### src/rtl/adau1761_cfg_seq.sv
// ADAU1761 register-configuration sequencer: walks a synchronous config ROM and
// issues each entry as a 4-byte I2C write through a byte-level master, retrying on NACK.
module adau1761_cfg_seq #(
  parameter logic [7:0]  DEV_ADDR       = 8'h70,
  parameter logic [19:0] STARTUP_CYCLES = 20'd480000,
  parameter int unsigned MAX_RETRY      = 3,
  parameter logic [15:0] GAP_CYCLES     = 16'd4800
) (
  input  logic        clk_48,
  input  logic        reset_n,
  input  logic        start,
  output logic [5:0]  rom_addr,
  input  logic [24:0] rom_data,
  output logic        cmd_valid,
  input  logic        cmd_ready,
  output logic [7:0]  cmd_byte,
  output logic        cmd_start,
  output logic        cmd_stop,
  input  logic        rsp_valid,
  input  logic        rsp_ack,
  output logic        busy,
  output logic        done,
  output logic        error,
  output logic [5:0]  err_idx
);

  localparam int unsigned RETRY_W = (MAX_RETRY < 1) ? 1 : $clog2(MAX_RETRY + 1);
  localparam logic [RETRY_W-1:0] RETRY_LIMIT = RETRY_W'(MAX_RETRY);

  typedef enum logic [2:0] {
    ST_IDLE,
    ST_PWR_WAIT,
    ST_FETCH,
    ST_SEND,
    ST_WAIT_RSP,
    ST_GAP,
    ST_DONE,
    ST_ERROR
  } state_e;

  state_e             state_q, state_d;
  logic [19:0]        pwr_cnt_q, pwr_cnt_d;
  logic [15:0]        gap_cnt_q, gap_cnt_d;
  logic [RETRY_W-1:0] retry_q, retry_d;
  logic [1:0]         byte_idx_q, byte_idx_d;
  logic [24:0]        entry_q, entry_d;
  logic [5:0]         rom_addr_q, rom_addr_d;
  logic [5:0]         err_idx_q, err_idx_d;

  logic pwr_last;
  logic gap_last;
  logic entry_last;

  // A zero-length wait parameter behaves as a single cycle instead of wrapping.
  assign pwr_last   = (STARTUP_CYCLES == 20'd0) || (pwr_cnt_q == STARTUP_CYCLES - 20'd1);
  assign gap_last   = (GAP_CYCLES == 16'd0) || (gap_cnt_q == GAP_CYCLES - 16'd1);
  assign entry_last = entry_q[24];

  // NOTE: every signal assigned in this block gets a default first, so no path
  // through the case statement can leave one unassigned and infer a latch.
  always_comb begin
    state_d    = state_q;
    pwr_cnt_d  = pwr_cnt_q;
    gap_cnt_d  = gap_cnt_q;
    retry_d    = retry_q;
    byte_idx_d = byte_idx_q;
    entry_d    = entry_q;
    rom_addr_d = rom_addr_q;
    err_idx_d  = err_idx_q;

    unique case (state_q)
      ST_IDLE, ST_DONE, ST_ERROR: begin
        if (start) begin
          state_d    = ST_PWR_WAIT;
          pwr_cnt_d  = 20'd0;
          rom_addr_d = 6'd0;
          retry_d    = '0;
        end
      end

      ST_PWR_WAIT: begin
        if (pwr_last) begin
          state_d   = ST_FETCH;
          pwr_cnt_d = 20'd0;
        end else begin
          pwr_cnt_d = pwr_cnt_q + 20'd1;
        end
      end

      ST_FETCH: begin
        entry_d    = rom_data;
        byte_idx_d = 2'd0;
        state_d    = ST_SEND;
      end

      ST_SEND: begin
        if (cmd_ready) begin
          state_d = ST_WAIT_RSP;
        end
      end

      ST_WAIT_RSP: begin
        if (rsp_valid) begin
          if (rsp_ack) begin
            if (byte_idx_q != 2'd3) begin
              byte_idx_d = byte_idx_q + 2'd1;
              state_d    = ST_SEND;
            end else if (entry_last) begin
              state_d = ST_DONE;
            end else if (rom_addr_q == 6'd63) begin
              // Table ran off the end without a terminator.
              err_idx_d = 6'd63;
              state_d   = ST_ERROR;
            end else begin
              rom_addr_d = rom_addr_q + 6'd1;
              retry_d    = '0;
              state_d    = ST_FETCH;
            end
          end else if (retry_q < RETRY_LIMIT) begin
            retry_d   = retry_q + RETRY_W'(1);
            gap_cnt_d = 16'd0;
            state_d   = ST_GAP;
          end else begin
            err_idx_d = rom_addr_q;
            state_d   = ST_ERROR;
          end
        end
      end

      ST_GAP: begin
        if (gap_last) begin
          gap_cnt_d  = 16'd0;
          byte_idx_d = 2'd0;
          state_d    = ST_SEND;
        end else begin
          gap_cnt_d = gap_cnt_q + 16'd1;
        end
      end

      default: state_d = ST_IDLE;
    endcase
  end

  // NOTE: state registers use non-blocking assignments so every flop samples
  // the pre-edge values of the others, independent of statement order.
  always_ff @(posedge clk_48 or negedge reset_n) begin
    if (!reset_n) begin
      state_q    <= ST_IDLE;
      pwr_cnt_q  <= 20'd0;
      gap_cnt_q  <= 16'd0;
      retry_q    <= '0;
      byte_idx_q <= 2'd0;
      entry_q    <= 25'd0;
      rom_addr_q <= 6'd0;
      err_idx_q  <= 6'd0;
    end else begin
      state_q    <= state_d;
      pwr_cnt_q  <= pwr_cnt_d;
      gap_cnt_q  <= gap_cnt_d;
      retry_q    <= retry_d;
      byte_idx_q <= byte_idx_d;
      entry_q    <= entry_d;
      rom_addr_q <= rom_addr_d;
      err_idx_q  <= err_idx_d;
    end
  end

  // The ROM registers its address, so present the next index one cycle early;
  // FETCH then latches data for the index the sequencer has just moved to.
  assign rom_addr = rom_addr_d;

  always_comb begin
    cmd_byte = 8'h00;
    if (state_q == ST_SEND) begin
      unique case (byte_idx_q)
        2'd0:    cmd_byte = DEV_ADDR;
        2'd1:    cmd_byte = entry_q[23:16];
        2'd2:    cmd_byte = entry_q[15:8];
        default: cmd_byte = entry_q[7:0];
      endcase
    end
  end

  assign cmd_valid = (state_q == ST_SEND);
  assign cmd_start = (state_q == ST_SEND) && (byte_idx_q == 2'd0);
  assign cmd_stop  = (state_q == ST_SEND) && (byte_idx_q == 2'd3);
  assign busy      = !((state_q == ST_IDLE) || (state_q == ST_DONE) || (state_q == ST_ERROR));
  assign done      = (state_q == ST_DONE);
  assign error     = (state_q == ST_ERROR);
  assign err_idx   = err_idx_q;

endmodule

### config.mk
export PLATFORM = ihp-sg13g2
export DESIGN_NAME = adau1761_cfg_seq
export DESIGN_NICKNAME = d
export VERILOG_FILES = /design/src/rtl/adau1761_cfg_seq.sv
export SDC_FILE = /design/constraint.sdc
export NUM_CORES = 1
export LEC_CHECK = 0
export BUFFER_PORTS_ARGS = -buffer_cell sg13g2_buf_1
export CORE_UTILIZATION = 50
export CTS_BUF_LIST = sg13g2_buf_4 sg13g2_buf_8
export CTS_CLUSTER_DIAMETER = 150
export CTS_CLUSTER_SIZE = 6
export DETAILED_ROUTE_END_ITERATION = 7
export GPL_TIMING_DRIVEN = 0
export PLACE_DENSITY = 0.75
export SYNTH_ARGS = -nofsm -noshare
export SYNTH_HDL_FRONTEND = slang
export SYNTH_SLANG_ARGS = --single-unit
### constraint.sdc
create_clock -name clk_48 -period 1.15 [get_ports clk_48]
set_clock_uncertainty 0.1 [all_clocks]
set_input_delay 0.115 -clock clk_48 [delete_from_list [all_inputs] [get_ports clk_48]]
set_output_delay 0.115 -clock clk_48 [all_outputs]
set_load 0.03 [all_outputs]
=== Yosys cells after proc, flatten, opt, wreduce, memory -nomap -nowiden ===
Cells that the tools add are included.

* Register bits after elaboration: 80
* Latch bits: 0
* Memory bits (writable): 0
* Bits in read-only memories: 0
* Input port bits: 31
* Output and inout bits: 26
* Word-level logic and storage cells: 109
* Memories: 0

* Add/subtract/negate cells: 5
* Multiply operators: 0
* Div/mod/pow operators: 0
* $lt $le $gt $ge: 1
* Equal/unequal tests: 31
* Shifts and indexed selects: 0
* Mux-type cells: 46
* Bitwise operators: 0
* Reduce and logical (&&, ||, !) cells: 18

{| class="wikitable"
|+ Operator list
! kind !! number
|-
| 2-to-1 mux 6 bit || 11
|-
| 2-to-1 mux 16 bit || 4
|-
| 2-to-1 mux 20 bit || 2
|-
| case mux 20 bit (2 select lines) || 1
|-
| case mux 16 bit (2 select lines) || 1
|-
| 2-to-1 mux 3 bit || 9
|-
| 2-to-1 mux 2 bit || 12
|-
| inequality test 2 bit, second input constant || 12
|-
| case mux 8 bit (3 select lines) || 1
|-
| adder 20 x 1 -> 20 bit, second input constant || 1
|-
| == test 20 x 19 -> 1 bit, second input constant || 1
|-
| case mux 3 bit (6 select lines) || 1
|-
| adder 16 x 1 -> 16 bit, second input constant || 1
|-
| == test 16 x 13 -> 1 bit, second input constant || 1
|-
| == test 3 bit, second input constant || 4
|-
| inequality test 3 bit, second input constant || 4
|-
| case mux 6 bit (2 select lines) || 1
|-
| AND reduction 5 bit || 2
|-
| 2-to-1 mux 8 bit || 1
|-
| AND reduction 7 bit || 1
|-
| adder 6 x 1 -> 6 bit, second input constant || 1
|-
| == test 3 x 2 -> 1 bit, second input constant || 2
|-
| == test 6 bit, second input constant || 1
|-
| case mux 2 bit (3 select lines) || 1
|-
| other kinds (18) || 25
|}

=== Depth between registers and ports, before layout ===
Gate-level depths: netlist of run 1.

* Depth after elaboration: 7
* Gate-level depth with buffers: 9
* Mapped depth without buffers: 5

=== Worst setup path after synthesis of run 1 ===
Ideal clock, no wire load.

* Path type: register to register
* Start: register state_q[1]
* End: register rom_addr_q[3]
* Setup time: 0.246 ns
* Data arrival time: 1.253 ns
* Setup slack: -0.449 ns
* Cell stages (with the launch flop): 8
* Buffers on the path: 2
* Clock period less this slack: 1.599 ns
* Cells stage by stage: dfrbpq_1 buf_16 nand2b_2 buf_8 nor4_2 nand3_1 nor2b_1 nor3_1

* Longest elaborated chain between the ends: 3

{| class="wikitable"
|+ RTL lines
! what !! RTL line !! source
|-
| start: declaration || 41 || <nowiki>state_e state_q, state_d;</nowiki>
|-
| start signal: assignment || 157 || <nowiki>state_q <= state_d;</nowiki>
|-
| == test 3 bit / logical NOT 3 bit (equally long branches) || 71 || <nowiki>unique case (state_q)</nowiki>
|-
| OR reduction 3 bit || 71 ||
|-
| case mux 6 bit (2 select lines) * || 71 ||
|-
| net rom_addr[3] || 12 || <nowiki>output logic [5:0] rom_addr,</nowiki>
|-
| end signal: assignment || 163 || <nowiki>rom_addr_q <= rom_addr_d;</nowiki>
|-
| end: declaration || 47 || <nowiki>logic [5:0] rom_addr_q, rom_addr_d;</nowiki>
|}

The timed path passes the listed nets; every way through them passes the cells marked *.
A chain may end at the register's enable or synchronous reset.

=== Worst setup path in the final report of run 1 ===
* Start: register state_q[0]
* End: output port rom_addr[2]

* Longest elaborated chain between the ends: 3

{| class="wikitable"
|+ RTL lines
! what !! RTL line
|-
| == test 3 bit / logical NOT 3 bit (equally long branches) || 71
|-
| OR reduction 3 bit || 71
|-
| case mux 6 bit (2 select lines) * || 71
|-
| end: declaration || 12
|}

Every way passes the cells marked *; elsewhere a longest branch is shown, timed or not.

==> results.md, run 1 <==
* Post-synth top area share at 49.04%
* CP max FO at 3
* WP data arrival at about 1800 ps
* FF-to-FF End: gap_cnt_q[1]$_DFFE_PN0P_
* Post-layout util at 76.89%
* Dpl ws at -710.3 ps
* Routing usage on Metal3 at 14.83%
* Clock Sinks at 80
* Net load switching power at 4.107 mW
* Antenna violations before repair at 0
* Final count of hold timing violations at 0
* Synth unique cells at 35
* Crit share post-route at 171.4%
* Top-count cell post-synth: dfrbpq_1
* GR Util Metal2 at between 20% and 30%
* Synth-to-Final Area Change at 50.92%
* Synthesized area per cell at 16.65 um2
* Sequential Power Share at between 40% and 50%
* F_max at 507.3 MHz
* Hold path depth at 4
* GR Util Metal4 at less than 1%
* Wire length on Metal3 at 9.162 mm
* Detailed Place HPWL at 11.75 mm
* Commonest cells in the netlist: 80 x dfrbpq_1, 58 x nor2_1, 32 x inv_1, 32 x mux2_1, 30 x a21oi_1
* Sw Share at 30.30%
* Iter 0 DRT Violations at 685
* Mapped Cells at 480
* WL final at 25.07 mm
* GR Overflow Total at 0
* CP required at 940 ps
* Layout cell share with drive strength beyond 1 at a little under a third
* Hold_sp: rsp_ack
* Final Non-Filler Cells at approximately 710
* # port buffers at 55
* Initial Util at about half
* Total Power at 13.56 mW
* GP Congestion at 0.5261
* Via/cell ratio at 7.027
* Top post-synthesis cells by area: dfrbpq_1 49%, mux2_1 7.3%, nor2_1 5.3%
* Worst Reg-to-Reg Cells at 14
* P_int at 9.449 mW
* Clk buf depth at 2
* Antenna Nets Post-Route at 0
* Max VDD drop at around 9900 uV
* Dpl cells at roughly 570
* Final setup TNS at -36740 ps
* Fill count at 517
* RSZ-0062 raised after global routing: yes
* Die outline width at 161.4 um
* Slew HR at 87.86%
* Fin. max-slew vios at 0
* GRT Max-Usage Layer: Metal2
* Run status: complete, but fails checks
* # rows at 33
* Synth Register Bits at 80
* Wire length on Metal4 at 3.324 mm
* Clock share of power at roughly 15%
* PD cells at 1124 nW/um2
* Synth warn at 1
* Register area share after synthesis at approximately half
* Core area at about 16000 um2
* Worst Hold Endpoint: err_idx[0]$_DFFE_PN0P_
* Final count of negative-setup-slack endpoints at 100
* Worst-margin pin slew at 304.4 ps
* Worst setup SP type: register
* Hold Path Class: primary input to register
* Failing checks: fanout limit, setup timing
* Die area at 26060 um2
* Final setup margin at -821.2 ps
* Vias at 4975
* Max-cap check violation count at 0
* Clk pin slew, worst setup/hold paths at 40 ps
* Crit. End Element: output port
* Reg-to-Reg Start: state_q[1]$_DFFE_PN0P_
* Fin crit period at 1971 ps
* All-layer global routing usage at 10.68%
* R2R Setup Slk at -610 ps
* Post-synth top area cell: dfrbpq_1
* Final Instance Area at roughly 12000 um2
* First-pass GRT wire length at 31.57 mm
* Vias in the first global route at 4503
* TritonCTS buffer count at 17
* Die Span Y at 161.4 um
* Syn nets at 511
* Crit Path Category: register to output port
* CTS tree: built
* Wire per inst at 35.41 um
* DRC errors left at 0
* DR pass1 iterations at 4
* # Taps at 0
* Root Buffer: buf_4
* DP Area at 8891 um2
* Lkg Pwr at 371.9 nW
* Number of diodes at 0
* # nets final at 727
* Latest clock arrival within the worst-skew pair at 350 ps
* Synth Cell Area at 7992 um2
* Max-fanout violation count at 1
* Pin count of the biggest net entering global routing at 17
* Gate power share at 44.6%
* I/O Pins at 57
* Wl on Metal2 at 12.53 mm
* H-tree depth at 4
* Ys flop type: dfrbpq_1
* Final Hold Slack at between 90 and 100 ps
routing by layer:
| layer | vias to the layer above | share of wire [%] |
|---|---|---|
| Metal1 | 2169 | - |
| Metal2 | 2405 | 50 |
| Metal3 | 389 | 37 |
| Metal4 | 12 | 13 |
| Metal5 | - | 0.21 |
logic make-up after synthesis:
group	after synthesis	synth area share (%)
simple gates	211	24.27
mux	32	7.265
buf+inv	63	6.198
flops	80	49.04
compound gates	69	8.689
xor+xnor	25	4.541
final cells by class:
class	instances	area, um2	share of cell area [%]
multi-input combinational	337	3964	32.87
clock inverter	14	76.20	0.6318
buffer	24	410.1	3.400
timing repair buffer	204	3094	25.65
clock buffer	17	391.9	3.249
inverter	32	186.9	1.549
sequential	80	3939	32.66
registers in the layout (all words and copies together) (netlist names):
name,cells
gap_cnt_q,16
pwr_cnt_q,20
byte_idx_q,2
rom_addr_q,6
state_q,3
entry_q,25
err_idx,6
retry_q,2
cells in the final DEF, fill, tap and decap left out, types with 16 or more instances in the layout:
cell and count:
nand4_1 19, nand3_1 27, xor2_1 16, o21ai_1 16, dlygate4sd3_1 25, inv_1 43
buf_2 23, mux2_1 32, nor2_1 28, buf_1 101, a21oi_2 16, dfrbpq_1 69
nor2_2 31, nor3_2 16, buf_8 76
worst max path at each step:
| stage | start | end | slack [ps] | depth (start not counted) |
|---|---|---|---|---|
| floorplan | state_q[1]$_DFFE_PN0P_ | rom_addr_q[4]$_DFF_PN0_ | -250 | 7 |
| global placement | reset_n | gap_cnt_q[6]$_DFFE_PN0P_ | -1220 | 1 |
| detailed placement | state_q[1]$_DFFE_PN0P_ | gap_cnt_q[11]$_DFFE_PN0P_ | -710 | 12 |
| CTS | state_q[1]$_DFFE_PN0P_ | rom_addr[2] | -640 | 9 |
| global route | state_q[0]$_DFFE_PN0P_ | rom_addr[2] | -890 | 10 |
| finish | state_q[0]$_DFFE_PN0P_ | rom_addr[2] | -820 | 10 |
worst max-delay path, stage by stage, from the launching register on:
cell	delay, ps
dfrbpq_2	200
buf_8	80
buf_16	70
buf_16	70
buf_16	70
nor4_2	200
buf_2	170
nand3_1	160
nor2_2	140
a22oi_1	110
buf_2	140
power by group through the flow:
stage               sequential, mW  combinational [mW]  clock (mW)
floorplan                     5.39                2.31           0
global placement              5.39                2.96           0
detailed placement            5.41                3.18           0
CTS                           5.40                4.50        1.91
global route                  5.58                6.31        2.11
finish                        5.51                6.05        2.00
timing repair:
| item | 4_1_cts | 5_1_grt |
|---|---|---|
| pin swaps | 47 | 52 |
| gates cloned | 0 | 0 |
| hold buffers | 25 | 0 |
| setup endpoints to repair | 100 | 100 |
| resized for setup | 167 | 95 |
| setup buffers | 68 | 39 |
| endpoints found under the hold margin | 25 | 0 |
Power figures use the tool's default switching activity.
==> run 2, diff against run 1 <==
--- a/config.mk
+++ b/config.mk
@@ -12,7 +12,7 @@
 export CTS_CLUSTER_SIZE = 6
 export DETAILED_ROUTE_END_ITERATION = 7
 export GPL_TIMING_DRIVEN = 0
-export PLACE_DENSITY = 0.75
+export PLACE_DENSITY = 0.69
 export SYNTH_ARGS = -nofsm -noshare
 export SYNTH_HDL_FRONTEND = slang
 export SYNTH_SLANG_ARGS = --single-unit
==> constraint.sdc (replaced) <==
create_clock -name clk_48 -period 1.82 [get_ports clk_48]
set_clock_uncertainty 0.1 [all_clocks]
set_input_delay 0.182 -clock clk_48 [delete_from_list [all_inputs] [get_ports clk_48]]
set_output_delay 0.182 -clock clk_48 [all_outputs]
set_load 0.03 [all_outputs]
==> run 2 against run 1 <==
Effect of this change:
- the run ends with fanout limit unresolved
- register-to-register slack gained 750 ps
- non-clock buffer count is 75 lower
- combinational power is 67% lower
- global-route usage down 2.3 points
- largest cell class is now flip-flops and latches
==> results.md, run 2 (synthesized netlist as in run 1, its figures left out) <==
* Run status: complete, but fails checks
* Failing checks: fanout limit
* Largest regs: entry_q (25), pwr_cnt_q (20), gap_cnt_q (16)
* Root Buffer: buf_4
* Crit-path max cell delay at 210 ps (about the same)
* DR pass1 iterations at 4 (unchanged)
* First-pass GRT wire length at 25.11 mm (-20%)
* FF-to-FF End: entry_q[23]$_DFFE_PN0P_
* DRC errors left at 0 (unchanged)
* Worst setup SP type: register
* Crit. End Element: output port
* TritonCTS buffer count at 17 (unchanged)
* Fin. max-slew vios at 0 (unchanged)
* Final setup margin at 40.02 ps (+861.2 ps)
* Number of diodes at 0 (unchanged)
* GR Overflow Total at 0 (unchanged)
* PD cells at 675.0 nW/um2 (-40%)
* # rows at 33 (unchanged)
* Wire per inst at 25.39 um (-28%)
* RSZ-0062 raised after global routing: yes
* Via/cell ratio at 6.257 (-11%)
* # Taps at 0 (unchanged)
* Vias in the first global route at 3928 (-13%)
* Die outline width at 161.4 um (unchanged)
* CP required at 1540 ps (+600 ps)
* Antenna Nets Post-Route at 0 (unchanged)
* Biggest register: entry_q
* Clock Sinks at 80 (unchanged)
* Reg-to-Reg Start: state_q[2]$_DFFE_PN0P_
* Wl on Metal2 at 8.399 mm (-33%)
* Dpl cells at 568 (unchanged)
* # nets final at 652 (-10%)
* Detailed Place HPWL at 11.32 mm (-3.7%)
* Vias at 3873 (-22%)
* Worst-path cell chain: buf_8, nand2b_2, nor4_2, buf_2, nand3_1, nor2_2, a22oi_1, buf_2
* Dpl ws at -107.0 ps (+603.3 ps)
* Antenna violations before repair at 0 (unchanged)
* CTS tree: built
* Final count of hold timing violations at 0 (unchanged)
* Iter 0 DRT Violations at 278 (-59%)
* # port buffers at 55 (unchanged)
* Crit Path Category: register to output port
* Max VDD drop at 10010 uV (+1.0%)
* Core area at 15690 um2 (unchanged)
* Clk pin slew, worst setup/hold paths at 40 ps (about the same)
* Slew HR at 86.02% (-1.8 points)
* Max reg flops at 25 (unchanged)
* Lkg Pwr at 441.5 nW (+19%)
* CP max FO at 5 (+2)
* Die area at 26060 um2 (unchanged)
* All-layer global routing usage at 8.343% (-2.3 points)
* R2R Setup Slk at 140 ps (+750 ps)
* H-tree depth at 4 (unchanged)
* CP delay by family, top: simple AND/OR/NAND/NOR gates
* Final count of negative-setup-slack endpoints at 0 (-100%)
* Initial Util at 50.95% (unchanged)
* Max-fanout violation count at 1 (unchanged)
* Setup crit end: rom_addr[2]
* Latest clock arrival within the worst-skew pair at 330 ps (-20 ps)
* Buf/Inv on CP at 3 (-3)
* Cell count along the critical path at 8 (-2)
* Die Span Y at 161.4 um (unchanged)
* Clk buf depth at 2 (unchanged)
* Worst-margin pin slew at 350.5 ps (+46.11 ps)
* CP dominant cell by count: buf_2
* Slowest cell on crit path: nor4_2
* Final Non-Filler Cells at 619 (-13%)
* Commonest non-fill, non-tap cell in the layout: buf_1
* Fin crit period at around 1800 ps
* Wire length on Metal3 at 6.663 mm (-27%)
* Fill count at 796 (+54%)
* Crit share post-route at 97.80%
* WP data arrival at 1500 ps (-260 ps)
* WL final at 15.72 mm (-37%)
* Most frequent cells in the layout: 96 x buf_1, 77 x dfrbpq_1, 56 x nor2_1
* Wire length on Metal4 at 651 um (-80%)
* Synth-to-Final Area Change at 20.61%
* Max-cap check violation count at 0 (unchanged)
* Layout cell share with drive strength beyond 1 at 10.99% (-20 points)
* Worst Reg-to-Reg Cells at 8 (-6)
* GP Congestion at 0.5339 (+1.5%)
* F_max at 561.8 MHz
* I/O Pins at 57 (unchanged)
* Pin count of the biggest net entering global routing at 17 (unchanged)
* Hold Path Class: primary input to asynchronous set/reset pin
* Critical path origin: state_q[1]$_DFFE_PN0P_
* Total Power at 6.507 mW (-52%)
==> run 2: changes by cell type in the layout (fill, tap and decap cells not counted), sizes merged <==
cell	change
buf	-75
inv	-14
==> run 2: layout make-up <==
cell class	count	area, um2	share of cell area (%)
plain buffers	26	225.0	2.334
clock buffers	17	391.9	4.065
inverters	32	174.2	1.807
multi-input cells	337	3623	37.59
flip-flops and latches	80	3925	40.71
repair buffers	127	1301	13.50
==> run 2: what timing repair did <==
item                       in CTS  in global routing
pin swaps                       4                  5
hold buffers                   25                  0
hold endpoints to repair       25                  0
setup endpoints to repair      18                 15
setup buffers                  10                  4
resized for setup              32                 15
==> run 2: power breakdown <==
part / total [mW] / switching (mW) / internal, mW
registers: 3.40 / 0.242 / 3.16
logic: 2.00 / 1.08 / 0.921
clock network: 1.11 / 0.445 / 0.661
==> run 2: layer usage <==
metal | vias up | global-route usage (%) | share of wire, %
Metal5 | - | 0 | 0.019
Metal4 | 2 | 0.1393 | 4.1
Metal3 | 119 | 12.78 | 42
Metal2 | 1752 | 21.48 | 53
Metal1 | 2000 | - | -
==> run 2: worst reg2reg max path, stage delays in order (launching register included) <==
cell,delay (ps)
dfrbpq_1,230
buf_2,120
buf_2,130
nor2_1,90
nand2_1,50
buf_1,200
buf_2,150
buf_1,250
mux2_1,230
==> run 2: metrics by stage <==
step	hold WS [ps]	utilization (%)	setup TNS, ps	instance area [um2]
after floorplan	179.0	-	0	7992
after global placement	178.2	53.49	-46570	8392
after detailed placement	182.5	55.02	-456.5	8631
after CTS	95.28	61.03	0	9575
after global routing	94.93	61.45	-361.0	9640
final	112.1	61.45	0	9640
==> run 2: how the worst min path moves through the flow <==
stage,start,to,slack (ps),cells past startpoint
2_1_floorplan,reset_n,byte_idx_q[0]$_DFFE_PN0P_,180,0
3_3_place_gp,err_idx[0]$_DFFE_PN0P_,err_idx[0]$_DFFE_PN0P_,180,2
3_5_place_dp,err_idx[0]$_DFFE_PN0P_,err_idx[0]$_DFFE_PN0P_,180,2
4_1_cts,reset_n,state_q[2]$_DFFE_PN0P_,100,2
5_1_grt,reset_n,state_q[2]$_DFFE_PN0P_,90,2
6_report,reset_n,state_q[2]$_DFFE_PN0P_,110,2
==> run 3, diff against run 2 <==
==> constraint.sdc (replaced) <==
create_clock -name clk_48 -period 2.1 [get_ports clk_48]
set_clock_uncertainty 0.1 [all_clocks]
set_input_delay 0.21 -clock clk_48 [delete_from_list [all_inputs] [get_ports clk_48]]
set_output_delay 0.21 -clock clk_48 [all_outputs]
set_load 0.03 [all_outputs]
==> run 3 against run 2 <==
Effect of this change:
- the flow still finishes with violations (fanout limit)
- routed wire length fell by 2.6%
- critical path depth rose by 1
- count of clock-buffer cells in the layout did not move
- die area did not move
- core utilization fell by 0.64 points
- sequential cell count did not move
- cell area fell by 1.0%
- sequential power fell by 14%
- worst hold slack improved by 25 ps
- first-iteration DRC count rose by 2.2%
- highest routed layer unchanged
==> results.md, run 3 (synthesized netlist as in run 1, its figures left out) <==
* Worst setup SP type: register
* Antenna Nets Post-Route at 0 (unchanged)
* Crit-path max cell delay at 220 ps (about the same)
* Worst-margin pin slew at 351.6 ps (+1.112 ps)
* Commonest non-fill, non-tap cell in the layout: buf_1
* DRC errors left at 0 (unchanged)
* Number of diodes at 0 (unchanged)
* Clock share of power at 17.0% (about the same)
* Hold Path Class: primary input to asynchronous set/reset pin
* Biggest register: entry_q
* Post-layout util at 60.81% (-0.64 points)
* WL final at 15.31 mm (-2.6%)
* Max-cap check violation count at 0 (unchanged)
* Failing checks: fanout limit
* Fin. max-slew vios at 0 (unchanged)
* Die area at 26060 um2 (unchanged)
* Clk pin slew, worst setup/hold paths at 30 ps (about the same)
* First-pass GRT wire length at 24.79 mm (-1.3%)
* Final count of negative-setup-slack endpoints at 0 (unchanged)
* Clk buf depth at 2 (unchanged)
* CP dominant cell by count: buf_8
* GP Congestion at 0.5339 (unchanged)
* F_max at 513.5 MHz
* Run status: complete, but fails checks
* CP delay by family, top: simple AND/OR/NAND/NOR gates
* Sequential Power Share at 52.4% (+0.2 points)
* Gate power share at 30.6% (-0.2 points)
* CP max FO at 8 (+3)
* Max reg flops at 25 (unchanged)
* FF+latch area at 3923 um2 (about the same)
* GR Overflow Total at 0 (unchanged)
* PD cells at 587.1 nW/um2 (-13%)
* Initial Util at 50.95% (unchanged)
* Vias in the first global route at 3910 (-0.46%)
* CTS tree: built
* Layout cell share with drive strength beyond 1 at 10.10% (-0.89 points)
* Largest regs: entry_q (25), pwr_cnt_q (20), gap_cnt_q (16)
* I/O Pins at 57 (unchanged)
* Root Buffer: buf_4
* Via/cell ratio at 6.215 (-0.67%)
* # nets final at 647 (-0.77%)
* Fill count at 801 (+0.63%)
* Buf/Inv on CP at 4 (+1)
* Iter 0 DRT Violations at 284 (+2.2%)
* Crit Path Category: register to output port
* Max-fanout violation count at 1 (unchanged)
* Total Power at 5.601 mW (-14%)
* P_int at 4.095 mW (-14%)
* WP data arrival at 1640 ps (+140 ps)
* Synth-to-Final Area Change at 19.36%
* Die Span Y at 161.4 um (unchanged)
* All-layer global routing usage at 8.225% (-0.12 points)
* Area occupied by multi-input gates at 3594 um2 (-0.80%)
* Sw Share at 26.88% (-0.30 points)
* Pin count of the biggest net entering global routing at 17 (unchanged)
* Vias at 3816 (-1.5%)
* Die outline width at 161.4 um (unchanged)
* Fin crit period at just under 2000 ps
* CP required at 1790 ps (+250 ps)
* Detailed Place HPWL at 11.32 mm (unchanged)
* H-tree depth at 4 (unchanged)
* # rows at 33 (unchanged)
* Crit. End Element: output port
* Lkg Pwr at 446.2 nW (+1.1%)
* TritonCTS buffer count at 17 (unchanged)
* Max VDD drop at 11740 uV (+17%)
* Most frequent cells in the layout: 91 x buf_1, 78 x dfrbpq_1, 57 x nor2_1
* # Taps at 0 (unchanged)
* Slew HR at 85.98% (about the same)
* Worst-path cell chain: buf_16, buf_8, nand2b_2, buf_8, nor4_2, nand4_1, nor3_1, nor3_2, buf_2
* Final count of hold timing violations at 0 (unchanged)
* RSZ-0062 raised after global routing: no
* Slowest cell on crit path: nor4_2
* Crit share post-route at 92.73%
* Net load switching power at 1.505 mW (-15%)
* Dpl cells at 568 (unchanged)
* Clock Sinks at 80 (unchanged)
* Latest clock arrival within the worst-skew pair at 330 ps (about the same)
* Antenna violations before repair at 0 (unchanged)
* Core area at 15690 um2 (unchanged)
* Final Non-Filler Cells at 614 (-0.81%)
* # port buffers at 55 (unchanged)
* Wire per inst at 24.93 um (-1.8%)
* DR pass1 iterations at 4 (unchanged)
==> run 3: changes by cell type in the layout (fill, tap and decap cells not counted), sizes merged <==
cell / previous run / this run
buf: 145 / 140
==> run 3: what timing repair did <==
item                                    4_1_cts  5_1_grt
pin swaps                                     1        3
resized for setup                            11       16
endpoints found under the setup margin       16       15
setup buffers                                 2        3
endpoints found under the hold margin        25        0
hold buffers                                 25        0
==> run 3: worst paths after layout <==
check                                  startpoint                   endpoint  slack [ps]  depth (start not counted)
max                        state_q[1]$_DFFE_PN0P_                rom_addr[4]         150                          9
min                                       reset_n   gap_cnt_q[9]$_DFFE_PN0P_         140                          2
max reg2reg                state_q[1]$_DFFE_PN0P_  gap_cnt_q[11]$_DFFE_PN0P_         270                         13
min reg2reg                err_idx[0]$_DFFE_PN0P_     err_idx[0]$_DFFE_PN0P_         190                          2
max in group asynchronous                 reset_n  pwr_cnt_q[19]$_DFFE_PN0P_        1130                          4
min in group clk_48                     rsp_valid     err_idx[1]$_DFFE_PN0P_         140                          4
==> run 3: per-stage QoR <==
step,setup slack [ps],hold WS (ps),area (um2),setup TNS (ps)
2_1_floorplan,501.3,179.0,7992,0
3_3_place_gp,-342.6,178.2,8392,-26410
3_5_place_dp,145.0,182.5,8631,0
4_1_cts,-21.02,123.3,9468,-21.02
5_1_grt,20.43,121.8,9540,0
6_report,152.6,136.8,9540,0
==> run 3: cell type report <==
| type | count | area share, % |
|---|---|---|
| Sequential cell | 80 | 41.12 |
| Multi-Input combinational cell | 337 | 37.68 |
| Timing Repair Buffer | 118 | 11.96 |
| Clock buffer | 17 | 4.108 |
| Buffer | 30 | 3.309 |
| Inverter | 32 | 1.826 |
==> run 3: routing by layer <==
layer   vias to the layer above  wire length, um  track usage (%)
Metal3                       99             6459            12.68
Metal4                        2              650           0.1219
Metal5                        -               11                0
Metal2                     1724             8190            21.09
Metal1                     1991                -                -
==> run 3: power by group through the flow <==
stage | logic, mW | clock network, mW | registers [mW]
after floorplan | 1.14 | 0 | 2.94
after global placement | 1.49 | 0 | 2.95
after detailed placement | 1.61 | 0 | 2.95
after CTS | 1.66 | 0.977 | 2.93
after global routing | 1.88 | 1.04 | 2.97
final | 1.71 | 0.953 | 2.93
